$ cat config.mk
export PLATFORM = asap7
export DESIGN_NAME = cluster_cache_req_arbiter
export DESIGN_NICKNAME = d
export VERILOG_FILES = /design/src/rtl/cluster_cache_pkg.sv /design/src/rtl/rr_arbiter_lzc.sv /design/src/rtl/cluster_cache_req_arbiter.sv
export SDC_FILE = /design/constraint.sdc
export NUM_CORES = 1
export LEC_CHECK = 0
export ABC_AREA = 1
export BUFFER_PORTS_ARGS = -buffer_cell BUFx2_ASAP7_75t_R
export CAP_MARGIN = 20
export CELL_PAD_IN_SITES_DETAIL_PLACEMENT = 1
export CELL_PAD_IN_SITES_GLOBAL_PLACEMENT = 1
export CORE_AREA = 1 1 40.4 40.6
export CORNER = WC
export DETAILED_ROUTE_END_ITERATION = 8
export DIE_AREA = 0 0 41.4 41.6
export PLACE_DENSITY_LB_ADDON = 0.2
export SLEW_MARGIN = 20
export SYNTH_ARGS = -nofsm -noshare
export SYNTH_HDL_FRONTEND = slang
export SYNTH_SLANG_ARGS = --single-unit
$ cat constraint.sdc
# times in ps, capacitances in fF
create_clock -name clk_i -period 530 [get_ports clk_i]
set_input_delay 79.5 -clock clk_i [delete_from_list [all_inputs] [get_ports clk_i]]
set_output_delay 79.5 -clock clk_i [all_outputs]
set_load 2 [all_outputs]
$ cat src/rtl/cluster_cache_pkg.sv
`default_nettype none
// ----------------------------------------------------------------------------
// cluster_cache_pkg : shared types and widths for the cluster cache front end
// Rev 1.0
// ----------------------------------------------------------------------------
package cluster_cache_pkg;

  localparam int unsigned DEF_TID_WIDTH      = 6;
  localparam int unsigned DEF_SID_WIDTH      = 3;
  localparam int unsigned DEF_BLOCK_IDX_BITS = 4;

  typedef logic [DEF_SID_WIDTH-1:0] unit_idx_t;

  function automatic int unsigned data_width(input int unsigned block_idx_bits);
    return 8 * (1 << block_idx_bits);
  endfunction

  localparam int unsigned DEF_DATA_WIDTH = data_width(DEF_BLOCK_IDX_BITS);
  localparam int unsigned DEF_BE_WIDTH   = DEF_DATA_WIDTH / 8;

endpackage
`default_nettype wire

$ cat src/rtl/rr_arbiter_lzc.sv
`default_nettype none
// ----------------------------------------------------------------------------
// rr_arbiter_lzc : combinational round-robin grant, first eligible at/after ptr
// Rev 1.0
// ----------------------------------------------------------------------------
module rr_arbiter_lzc
  import cluster_cache_pkg::*;
#(
  parameter int NUM_REQ = 4
) (
  input  logic [NUM_REQ-1:0] i_eligible,
  input  unit_idx_t          i_ptr,
  output logic [NUM_REQ-1:0] o_grant,
  output unit_idx_t          o_grant_idx,
  output logic               o_any
);

  // Walk the rotated vector from the far end so the candidate nearest ptr wins.
  always_comb begin
    int w_idx;
    w_idx       = 0;
    o_grant     = '0;
    o_grant_idx = '0;
    o_any       = 1'b0;
    for (int k = NUM_REQ - 1; k >= 0; k--) begin
      w_idx = int'(i_ptr) + k;
      if (w_idx >= NUM_REQ) w_idx = w_idx - NUM_REQ;
      if (i_eligible[w_idx]) begin
        o_grant        = '0;
        o_grant[w_idx] = 1'b1;
        o_grant_idx    = unit_idx_t'(w_idx);
        o_any          = 1'b1;
      end
    end
  end

endmodule
`default_nettype wire

$ cat src/rtl/cluster_cache_req_arbiter.sv
`default_nettype none
// ----------------------------------------------------------------------------
// cluster_cache_req_arbiter : merges unit request streams onto one cache port
// Rev 1.0
// ----------------------------------------------------------------------------
module cluster_cache_req_arbiter
  import cluster_cache_pkg::*;
#(
  parameter  int NUM_UNITS       = 4,
  parameter  int ADDRESS_WIDTH   = 32,
  parameter  int BLOCK_IDX_BITS  = DEF_BLOCK_IDX_BITS,
  parameter  int TID_WIDTH       = DEF_TID_WIDTH,
  parameter  int SID_WIDTH       = DEF_SID_WIDTH,
  parameter  int MAX_OUTSTANDING = 4,
  localparam int DATA_WIDTH      = int'(data_width(BLOCK_IDX_BITS)),
  localparam int BE_WIDTH        = DATA_WIDTH / 8,
  localparam int CNT_WIDTH       = $clog2(MAX_OUTSTANDING + 1)
) (
  input  logic                            clk_i,
  input  logic                            rst_ni,
  input  logic [NUM_UNITS-1:0]            unit_req_valid_i,
  output logic [NUM_UNITS-1:0]            unit_req_ready_o,
  input  logic [NUM_UNITS*ADDRESS_WIDTH-1:0] unit_req_addr_i,
  input  logic [NUM_UNITS-1:0]            unit_req_we_i,
  input  logic [NUM_UNITS*BE_WIDTH-1:0]   unit_req_be_i,
  input  logic [NUM_UNITS*DATA_WIDTH-1:0] unit_req_wdata_i,
  input  logic [NUM_UNITS*TID_WIDTH-1:0]  unit_req_tid_i,
  output logic [NUM_UNITS-1:0]            unit_rsp_valid_o,
  output logic [DATA_WIDTH-1:0]           unit_rsp_data_o,
  output logic [TID_WIDTH-1:0]            unit_rsp_tid_o,
  output logic                            unit_rsp_error_o,
  output logic                            cache_req_valid_o,
  input  logic                            cache_req_ready_i,
  output logic [ADDRESS_WIDTH-1:0]        cache_req_addr_o,
  output logic                            cache_req_we_o,
  output logic [BE_WIDTH-1:0]             cache_req_be_o,
  output logic [DATA_WIDTH-1:0]           cache_req_wdata_o,
  output logic [SID_WIDTH-1:0]            cache_req_sid_o,
  output logic [TID_WIDTH-1:0]            cache_req_tid_o,
  input  logic                            cache_rsp_valid_i,
  input  logic [SID_WIDTH-1:0]            cache_rsp_sid_i,
  input  logic [TID_WIDTH-1:0]            cache_rsp_tid_i,
  input  logic [DATA_WIDTH-1:0]           cache_rsp_data_i,
  input  logic                            cache_rsp_error_i,
  output logic                            idle_o
);

  logic [CNT_WIDTH-1:0]     r_cnt [NUM_UNITS];
  unit_idx_t                r_ptr;
  logic                     r_req_valid;
  logic [ADDRESS_WIDTH-1:0] r_req_addr;
  logic                     r_req_we;
  logic [BE_WIDTH-1:0]      r_req_be;
  logic [DATA_WIDTH-1:0]    r_req_wdata;
  logic [SID_WIDTH-1:0]     r_req_sid;
  logic [TID_WIDTH-1:0]     r_req_tid;
  logic [NUM_UNITS-1:0]     r_rsp_valid;
  logic [DATA_WIDTH-1:0]    r_rsp_data;
  logic [TID_WIDTH-1:0]     r_rsp_tid;
  logic                     r_rsp_err;

  logic [NUM_UNITS-1:0]     w_elig;
  logic [NUM_UNITS-1:0]     w_grant;
  logic [NUM_UNITS-1:0]     w_dec;
  unit_idx_t                w_gidx;
  logic                     w_any;
  logic                     w_load_en;
  logic                     w_cnt_zero;
  logic [ADDRESS_WIDTH-1:0] w_sel_addr;
  logic                     w_sel_we;
  logic [BE_WIDTH-1:0]      w_sel_be;
  logic [DATA_WIDTH-1:0]    w_sel_wdata;
  logic [TID_WIDTH-1:0]     w_sel_tid;

  // A response only retires a request when its unit actually has one in flight.
  always_comb begin
    w_elig     = '0;
    w_dec      = '0;
    w_cnt_zero = 1'b1;
    for (int i = 0; i < NUM_UNITS; i++) begin
      w_elig[i] = unit_req_valid_i[i] && (r_cnt[i] < CNT_WIDTH'(MAX_OUTSTANDING));
      w_dec[i]  = cache_rsp_valid_i && (cache_rsp_sid_i == SID_WIDTH'(i)) && (r_cnt[i] != '0);
      if (r_cnt[i] != '0) w_cnt_zero = 1'b0;
    end
  end

  rr_arbiter_lzc #(
    .NUM_REQ (NUM_UNITS)
  ) u_rr (
    .i_eligible  (w_elig),
    .i_ptr       (r_ptr),
    .o_grant     (w_grant),
    .o_grant_idx (w_gidx),
    .o_any       (w_any)
  );

  assign w_load_en        = !r_req_valid || cache_req_ready_i;
  assign unit_req_ready_o = w_load_en ? w_grant : '0;

  always_comb begin
    w_sel_addr  = '0;
    w_sel_we    = 1'b0;
    w_sel_be    = '0;
    w_sel_wdata = '0;
    w_sel_tid   = '0;
    for (int i = 0; i < NUM_UNITS; i++) begin
      if (w_grant[i]) begin
        w_sel_addr  = unit_req_addr_i[i*ADDRESS_WIDTH +: ADDRESS_WIDTH];
        w_sel_we    = unit_req_we_i[i];
        w_sel_be    = unit_req_be_i[i*BE_WIDTH +: BE_WIDTH];
        w_sel_wdata = unit_req_wdata_i[i*DATA_WIDTH +: DATA_WIDTH];
        w_sel_tid   = unit_req_tid_i[i*TID_WIDTH +: TID_WIDTH];
      end
    end
  end

  always_ff @(posedge clk_i or negedge rst_ni) begin
    if (!rst_ni) begin
      r_ptr       <= '0;
      r_req_valid <= 1'b0;
      r_req_addr  <= '0;
      r_req_we    <= 1'b0;
      r_req_be    <= '0;
      r_req_wdata <= '0;
      r_req_sid   <= '0;
      r_req_tid   <= '0;
    end else if (w_load_en) begin
      r_req_valid <= w_any;
      if (w_any) begin
        r_req_addr  <= w_sel_addr;
        r_req_we    <= w_sel_we;
        r_req_be    <= w_sel_be;
        r_req_wdata <= w_sel_wdata;
        r_req_sid   <= SID_WIDTH'(w_gidx);
        r_req_tid   <= w_sel_tid;
        r_ptr       <= (int'(w_gidx) == NUM_UNITS - 1) ? '0 : w_gidx + unit_idx_t'(1);
      end
    end
  end

  always_ff @(posedge clk_i or negedge rst_ni) begin
    if (!rst_ni) begin
      for (int i = 0; i < NUM_UNITS; i++) r_cnt[i] <= '0;
    end else begin
      for (int i = 0; i < NUM_UNITS; i++) begin
        case ({unit_req_ready_o[i], w_dec[i]})
          2'b10:   r_cnt[i] <= r_cnt[i] + CNT_WIDTH'(1);
          2'b01:   r_cnt[i] <= r_cnt[i] - CNT_WIDTH'(1);
          default: r_cnt[i] <= r_cnt[i];
        endcase
      end
    end
  end

  always_ff @(posedge clk_i or negedge rst_ni) begin
    if (!rst_ni) begin
      r_rsp_valid <= '0;
      r_rsp_data  <= '0;
      r_rsp_tid   <= '0;
      r_rsp_err   <= 1'b0;
    end else begin
      r_rsp_valid <= w_dec;
      if (cache_rsp_valid_i) begin
        r_rsp_data <= cache_rsp_data_i;
        r_rsp_tid  <= cache_rsp_tid_i;
        r_rsp_err  <= cache_rsp_error_i;
      end
    end
  end

  // Stray responses (unknown unit or nothing in flight) are dropped.
  a_rsp_legal: assert property (@(posedge clk_i) disable iff (!rst_ni)
    cache_rsp_valid_i |-> (|w_dec));

  assign cache_req_valid_o = r_req_valid;
  assign cache_req_addr_o  = r_req_addr;
  assign cache_req_we_o    = r_req_we;
  assign cache_req_be_o    = r_req_be;
  assign cache_req_wdata_o = r_req_wdata;
  assign cache_req_sid_o   = r_req_sid;
  assign cache_req_tid_o   = r_req_tid;
  assign unit_rsp_valid_o  = r_rsp_valid;
  assign unit_rsp_data_o   = r_rsp_data;
  assign unit_rsp_tid_o    = r_rsp_tid;
  assign unit_rsp_error_o  = r_rsp_err;
  assign idle_o            = !r_req_valid && w_cnt_zero;

endmodule
`default_nettype wire

==> results.md, run 1 <==
- Antenna viol nets, final: 0
- Router iterations before antenna repair: 4
- Async SR Flop Fraction: 1.00
- Design area: 570 µm²
- Synth cell count leaders: NAND2x1 (399), INVx1 (359), NOR2x1 (348)
- Setup WS post-layout: -125 ps
- Share of layout cells above drive strength 1: 0.544
- TritonCTS clock tree: built
- Crit path to: unit_req_ready_o[2]
- Largest net degree at the start of global routing: 72
- I/O Pins: 1,209
- Worst EP required: 451 ps
- CTS max path bufs: 3
- Critical path cell sequence: BUFx6f -> INVx4 -> AOI21x1 -> OAI21x1 -> NAND2x2 -> INVx3 -> BUFx2 -> OAI21x1 -> AOI21x1 -> NOR2x1 -> BUFx3
- Detailed Route WL: 17.6 mm
- Arr. time, crit path: 576 ps
- Clock Sinks: 340
- Clock Skews: 19.5 ps
- Vias in the first global route: 33,100
- RSZ-0062 raised after global routing: true
- R2r setup slk: -114 ps
- Number of vias per cell: 6.37
- # setup viols final: 203
- Fill cells: 10,200
- Yosys cell types: 32
- Max-capacitance violation count: 0
- I/O Buffers: 1,208
- Full die area: 1720 µm²
- Main synth FF type: DFFASRHQNx1
- Worst Setup End Kind: primary output
- Pre-CTS setup slack: -60.0 ps
- Row count: 146
- Fmax achieved: 1530 MHz
- M3 wire length: 8.10 mm
- M2 Wirelength: 6.23 mm
- Leakage: 6160 nW
- Fin crit share: 1.24
- Htree depth: 1
- Status: finished with violations
- WL/cell: 2.98 µm
- First-pass GRT wire length: 22.7 mm
- Reg-to-Reg End: cache_req_addr_o[23]$_DFFE_PN0P_
- Worst VDD drop: 2970 µV
- Nets: 6,399
- Failing checks: negative setup slack
- Top-count cell post-synth: NAND2x1
- Clock Pin Slew Worst Setup and Hold Paths: 23 ps
- Mapped cell area: 316 µm²
- Final Hold Fails: 0
- Iteration-0 DRC Markers: 609
- Post-synth top area share: 0.407
- Worst path slowest cell: DFFASRHQNx1
- Post-synthesis sequential area ratio: 0.407
- Relative slew margins: 0.274
- Pwr Density: 9610 nW/µm²
- Area growth, synth to finish: 80.3%
- Grt ovf: 0
- # diodes: 0
- Crit path time final: 655 ps
- Total CTS buffers: 25
- Reg-to-Reg Start: r_ptr[0]$_DFFE_PN0P_
- CP peak stage delay: 92 ps
- Syn Area/Cell: 0.131 µm²
- Drt drc: 0
- Crit Path Max Fanout: 11
- Startpoint Class: flop
- Die height: 41.6 µm
- Crit. Startpoint: r_ptr[0]$_DFFE_PN0P_
- Crit path kind: flop to primary output
- Synth Instances: 2,422
- Dpl hpwl: 13.1 mm
- Gr usage total: 0.112
- Synth area leaders: DFFASRHQNx1 (41%), NAND2x1 (11%), NOR2x1 (9.6%), AOI22x1 (8.5%), AOI21x1 (7.7%)
- Tightest Pin Transition: 232 ps
- Skew-Pair Late Insertion Delay: 148 ps
- Die X: 41.4 µm
- WP depth: 11
- M4 WL: 2.13 mm
- Fin. max-slew vios: 0
- DR vias: 37,600
- Worst Path Buf+Inv: 5
- Root Buffer: BUFx8
- Yosys warning count: 1
- Cell class contributing the biggest share of worst-path delay: buffers and inverters
- Hold Path Class: input pin to flop
- Dominant cell type by area after synthesis: DFFASRHQNx1
- Initial Util: 0.204
- Worst r2r path cells: 15
- Core area: 1550 µm²
- Post-DP Area: 439 µm²
- GPL Wtd Cong: 0.602
- Synth Register Bits: 340
-- registers in the layout (all words and copies together), names as in the netlist --
register / count
unit_rsp_data_o: 128
unit_rsp_error_o: 1
r_ptr: 3
cache_req_valid_o: 1
cache_req_sid_o: 2
unit_rsp_valid_o: 4
cache_req_we_o: 1
cache_req_tid_o: 6
cache_req_addr_o: 32
cache_req_wdata_o: 128
r_cnt: 12
cache_req_be_o: 16
unit_rsp_tid_o: 6
-- worst min path at each step --
stage	startpoint	to	slack, ps	depth (start not counted)
after CTS	unit_req_wdata_i[231]	cache_req_wdata_o[103]$_DFFE_PN0P_	-44	3
after global placement	cache_req_sid_o[1]$_DFFE_PN0P_	cache_req_sid_o[1]$_DFFE_PN0P_	85	1
final	unit_req_wdata_i[226]	cache_req_wdata_o[98]$_DFFE_PN0P_	9	4
after detailed placement	cache_req_sid_o[1]$_DFFE_PN0P_	cache_req_sid_o[1]$_DFFE_PN0P_	86	1
after global routing	unit_req_addr_i[80]	cache_req_addr_o[16]$_DFFE_PN0P_	0.6	5
after floorplan	rst_ni	cache_req_addr_o[0]$_DFFE_PN0P_	51	0
-- kinds of logic (layout without fill, tap and decap cells) --
kind of cell | Yosys count | in the layout | synth area share
AO/OA/AOI/OAI | 569 | 569 | 0.214
XOR/XNOR | 11 | 11 | 0.00558
buffers and inverters | 520 | 3298 | 0.0972
flip-flops | 340 | 340 | 0.407
other | 1 | 340 | 0.000138
AND/OR/NAND/NOR | 981 | 981 | 0.275
-- worst register-to-register path, delay by kind of cell, from the launching register on --
kind	cells	stage delay, ps
AOI/OAI and AO/OA	2	61
and+or+nand+nor	5	162
buffers and inverters	8	301
DFF	1	92
-- stage by stage --
stage                     setup TNS [ps]   util  hold WS, ps  power (mW)  instances
final                             -15563  0.368         9.27        5.48       5905
after detailed placement           -8620  0.283         86.3        4.27       4411
after CTS                         -15166  0.343        -43.9        5.36       5425
after global routing              -19747  0.368        0.593        5.70       5905
after floorplan                    -6199      -         51.3        3.35       2761
after global placement             -8916  0.283         84.8        4.26       4411
-- where the power goes --
group          internal (mW)  leakage (nW)  switching, mW
clock network          0.306           222          0.253
logic                   1.81          5120           2.14
registers              0.887           823         0.0804
-- layout make-up --
type                       instances  area [µm²]  area share
timing repair buffer            2889         230       0.404
sequential                       340         129       0.226
clock buffer                      36        9.55      0.0167
tap                              366        10.7      0.0187
tie                              340        14.9      0.0261
clock inverter                     9        1.59     0.00279
multi-input combinational       1561         158       0.278
inverter                         364        16.1      0.0281
-- metal layers --
layer,share of wire,GRT usage
M7,0.00034,0
M6,0,0
M5,0.065,0.0538
M4,0.12,0.0531
M3,0.46,0.208
M2,0.35,0.239
-- cell usage in the layout, fill, tap and decap left out, types with 3 or more instances in the layout --
cell,netlist,final
NOR2x2,6,22
OAI21x1,31,31
AOI22x1,184,184
BUFx8,0,11
AOI21x1,208,208
AND3x2,1,9
TIEHIx1,1,340
XNOR2x2,3,3
NOR2x1,348,332
NAND2x1,399,394
BUFx3,24,53
OR3x1,4,4
OA21x2,6,6
BUFx6f,25,75
INVx4,1,4
BUFx16f,0,26
BUFx4f,23,5
BUFx10,0,7
NAND3x1,6,6
AND2x2,13,12
DFFASRHQNx1,340,340
BUFx12f,1,60
OR5x1,4,4
AO21x1,137,137
NAND2x2,4,9
INVx2,4,4
AND3x4,0,3
BUFx2,83,2678
XOR2x2,8,8
AND3x1,193,182
BUFx5,0,10
INVx1,359,358
-- timing repair --
item,4_1_cts,5_1_grt
setup buffers,32,23
setup endpoints to repair,197,204
pin swaps,18,3
hold buffers,906,456
gates cloned,31,1
hold endpoints to repair,384,180
Note: power is estimated with default switching activity, not from simulation.
==> run 2, diff against run 1 <==
- ABC_AREA: 1 -> default
- CORE_AREA: 1 1 40.4 40.6 -> 1 1 40.3 40.5
- DIE_AREA: 0 0 41.4 41.6 -> 0 0 41.3 41.5
==> run 2 against run 1 <==
  * The flow still finishes with violations (negative setup slack)
  * Global-route usage is 0.21 points higher
  * Combinational power is 29% lower
  * Clock power is 2% lower
  * Clock-buffer cell count is 1 higher
  * Cell count is 21% lower
  * Fmax is 2.8% lower
  * Worst setup slack worse by 19 ps
  * Sequential share of layout area is 4.6 points higher
  * Hold slack worse by 0.72 ps
  * Largest power group unchanged
  * Highest routed layer unchanged
==> results.md, run 2 <==
- RSZ-0062 raised after global routing: true (unchanged)
- Main synth FF type: DFFASRHQNx1 (unchanged)
- Yosys cell types: 40 (was 32)
- CTS max path bufs: 3 (unchanged)
- Area growth, synth to finish: 74.6% (was 80.3%)
- Synth cell count leaders: INVx1 (343), DFFASRHQNx1 (340), AO32x1 (188) (was NAND2x1 (399), INVx1 (359), NOR2x1 (348))
- Number of vias per cell: 7.10 (was 6.37)
- Total CTS buffers: 25 (unchanged)
- Mapped cell area: 272 µm² (was 316 µm²)
- Leading cell type in the layout, fill and taps excluded: BUFx2 (unchanged)
- Yosys warning count: 1 (unchanged)
- Worst EP required: 451 ps (about the same)
- Clock Sinks: 340 (unchanged)
- Worst hold slack: 8.56 ps (was 9.27 ps)
- Router iterations before antenna repair: 6 (was 4)
- Status: finished with violations (unchanged)
- Crit path time final: 674 ps (was 655 ps)
- TritonCTS clock tree: built (unchanged)
- Antenna viol nets, final: 0 (unchanged)
- Die height: 41.5 µm (was 41.6 µm)
- Initial Util: 0.176 (was 0.204)
- Pwr Density: 9060 nW/µm² (was 9610 nW/µm²)
- Async SR Flop Fraction: 1.00 (unchanged)
- Worst Setup End Kind: primary output (unchanged)
- Die X: 41.3 µm (was 41.4 µm)
- Top-count cell post-synth: INVx1 (was NAND2x1)
- Arr. time, crit path: 594 ps (was 576 ps)
- Vias in the first global route: 29,500 (was 33,100)
- Synth area leaders: DFFASRHQNx1 (47%), AO221x1 (9.9%), OA22x2 (9.8%), AO32x1 (8.1%), INVx1 (5.5%) (was DFFASRHQNx1 (41%), NAND2x1 (11%), NOR2x1 (9.6%), AOI22x1 (8.5%), AOI21x1 (7.7%))
- # diodes: 0 (unchanged)
- Worst Path Buf+Inv: 3 (was 5)
- Dpl hpwl: 13.4 mm (was 13.1 mm)
- Row count: 146 (unchanged)
- Pre-CTS setup slack: -76.4 ps (was -60.0 ps)
- Post-synthesis sequential area ratio: 0.474 (was 0.407)
- Post-synth top area share: 0.474 (was 0.407)
- Cell class contributing the biggest share of worst-path delay: simple AND/OR/NAND/NOR gates (was buffers and inverters)
- CP peak stage delay: 93 ps (was 92 ps)
- Largest net degree at the start of global routing: 81 (was 72)
- Startpoint Class: flop (unchanged)
- Root Buffer: BUFx8 (unchanged)
- Worst VDD drop: 4140 µV (was 2970 µV)
- Core area: 1550 µm² (about the same)
- Relative slew margins: 0.272 (was 0.274)
- Most frequent cells in the layout: BUFx2 (2,071), INVx1 (340), DFFASRHQNx1 (340), TIEHIx1 (340), AO32x1 (188) (was BUFx2 (2,678), NAND2x1 (394), INVx1 (358))
- Clock Skews: 18.4 ps (was 19.5 ps)
- Failing checks: negative setup slack (unchanged)
- Critical path cell sequence: BUFx6f -> AND2x2 -> AO32x1 -> OR4x1 -> BUFx3 -> OR2x2 -> OA222x2 -> BUFx6f (was BUFx6f -> INVx4 -> AOI21x1 -> OAI21x1 -> NAND2x2 -> INVx3 -> BUFx2 -> OAI21x1 -> AOI21x1 -> NOR2x1 -> BUFx3)
- Synth Register Bits: 340 (unchanged)
- Tightest Pin Transition: 233 ps (was 232 ps)
- Multi-input gate area: 115 µm² (was 158 µm²)
- Dominant cell type by area after synthesis: DFFASRHQNx1 (unchanged)
- Fin crit share: 1.27 (was 1.24)
- I/O Buffers: 1,208 (unchanged)
- Max-capacitance violation count: 0 (unchanged)
- Grt ovf: 0 (unchanged)
- Clock Pin Slew Worst Setup and Hold Paths: 23 ps (about the same)
- Hold Path Class: input pin to flop (unchanged)
- Fin. max-slew vios: 0 (unchanged)
- Leakage: 5090 nW (was 6160 nW)
- Skew-Pair Late Insertion Delay: 144 ps (was 148 ps)
- Detailed Route WL: 17.1 mm (was 17.6 mm)
- First-pass GRT wire length: 22.6 mm (was 22.7 mm)
- WL/cell: 3.70 µm (was 2.98 µm)
- Drt drc: 0 (unchanged)
- GPL Wtd Cong: 0.634 (was 0.602)
- Flip-flop and latch area: 129 µm² (unchanged)
- Crit path kind: flop to primary output (unchanged)
- CP most frequent cell: BUFx6f
- Iteration-0 DRC Markers: 957 (was 609)
- Nets: 5,131 (was 6,399)
- # setup viols final: 194 (was 203)
- Fmax achieved: 1480 MHz (was 1530 MHz)
- Full die area: 1710 µm² (was 1720 µm²)
- Worst path slowest cell: DFFASRHQNx1 (unchanged)
- Share of layout cells above drive strength 1: 0.592 (was 0.544)
- Gr usage total: 0.114 (was 0.112)
- Crit Path Max Fanout: 6 (was 11)
- DR vias: 32,900 (was 37,600)
- Final Hold Fails: 0 (unchanged)
- Htree depth: 1 (unchanged)
- Fill cells: 9,157 (was 10,200)
- I/O Pins: 1,209 (unchanged)
- Setup WS post-layout: -144 ps (was -125 ps)
- Syn Area/Cell: 0.149 µm² (was 0.131 µm²)
- Synth Instances: 1,829 (was 2,422)
[run 2: changes by cell type after synthesis, moves of 83 or more]
| cell | before | now |
|---|---|---|
| AO32x1 | 0 | 188 |
| BUFx2 | 83 | 166 |
| AND3x1 | 193 | 17 |
| AOI21x1 | 208 | 6 |
| AO221x1 | 0 | 185 |
| OA22x2 | 0 | 183 |
| NOR2x1 | 348 | 138 |
| NAND2x1 | 399 | 17 |
| AOI22x1 | 184 | 0 |
[run 2: cell type report]
type / count / area share
repair buffers: 2239 / 0.380
flip-flops and latches: 340 / 0.272
multi-input cells: 963 / 0.241
inverters: 344 / 0.0318
tie cells: 340 / 0.0313
well taps: 366 / 0.0225
clock buffers: 37 / 0.0199
clock inverters: 8 / 0.00151
[run 2: worst paths after layout]
check | startpoint | to | slack [ps] | cells past startpoint
setup / recovery | r_ptr[0]$_DFFE_PN0P_ | unit_req_ready_o[0] | -144 | 8
hold / removal | unit_req_wdata_i[281] | cache_req_wdata_o[25]$_DFFE_PN0P_ | 9 | 3
setup reg to reg | r_ptr[0]$_DFFE_PN0P_ | cache_req_wdata_o[75]$_DFFE_PN0P_ | -91 | 13
hold reg to reg | cache_req_sid_o[0]$_DFFE_PN0P_ | cache_req_sid_o[0]$_DFFE_PN0P_ | 88 | 1
max in group asynchronous | rst_ni | unit_rsp_data_o[118]$_DFFE_PN0P_ | 420 | 3
min in group asynchronous | rst_ni | cache_req_wdata_o[92]$_DFFE_PN0P_ | 23 | 3
[run 2: timing repair]
| action | CTS | global route |
|---|---|---|
| setup buffers | 37 | 11 |
| pin swaps | 58 | 13 |
| hold endpoints to repair | 379 | 29 |
| hold buffers | 752 | 35 |
| setup endpoints to repair | 197 | 195 |
| gates cloned | 19 | 0 |
[run 2: where the power goes]
group	internal [mW]	total, mW	switching, mW
Clock	0.298	0.548	0.251
Combinational	1.43	2.81	1.37
Sequential	0.869	0.944	0.0736
[run 2: per-stage QoR]
stage          setup TNS [ps]   util  std cells  power (mW)  cell area [µm²]
2_1_floorplan           -2975      -       2168        2.55              288
3_3_place_gp           -11680  0.252       3739        3.33              390
3_5_place_dp           -11731  0.252       3739        3.33              390
4_1_cts                -22354  0.304       4591        4.27              470
5_1_grt                -18146  0.307       4637        4.45              475
6_report               -14342  0.307       4637        4.30              475
[run 2: worst min-delay path, stage by stage]
cell    delay, ps
BUFx2          24
AO32x1         34
OA22x2         37
[run 2: kinds of logic (layout without fill, tap and decap cells)]
kind of cell           after synthesis  count (layout)  synth area share
AO/OA/AOI/OAI                      739             739             0.343
buffers and inverters              525            2628             0.106
flip-flops                         340             340             0.474
AND/OR/NAND/NOR                    213             213            0.0704
XOR/XNOR                            11              11           0.00649
other                                1             340          0.000161
[run 2: layer usage]
layer  wire length (µm)  vias to the layer above  track usage  part of all wire
M3                 7150                     2789        0.205              0.42
M2                 6120                    18100        0.239              0.36
M5                 1320                       24       0.0495             0.077
M6                   48                        8      0.00310            0.0028
M4                 2500                      735       0.0705              0.15
M7                    1                        -            0          0.000058
M1                    -                    11200            -                 -
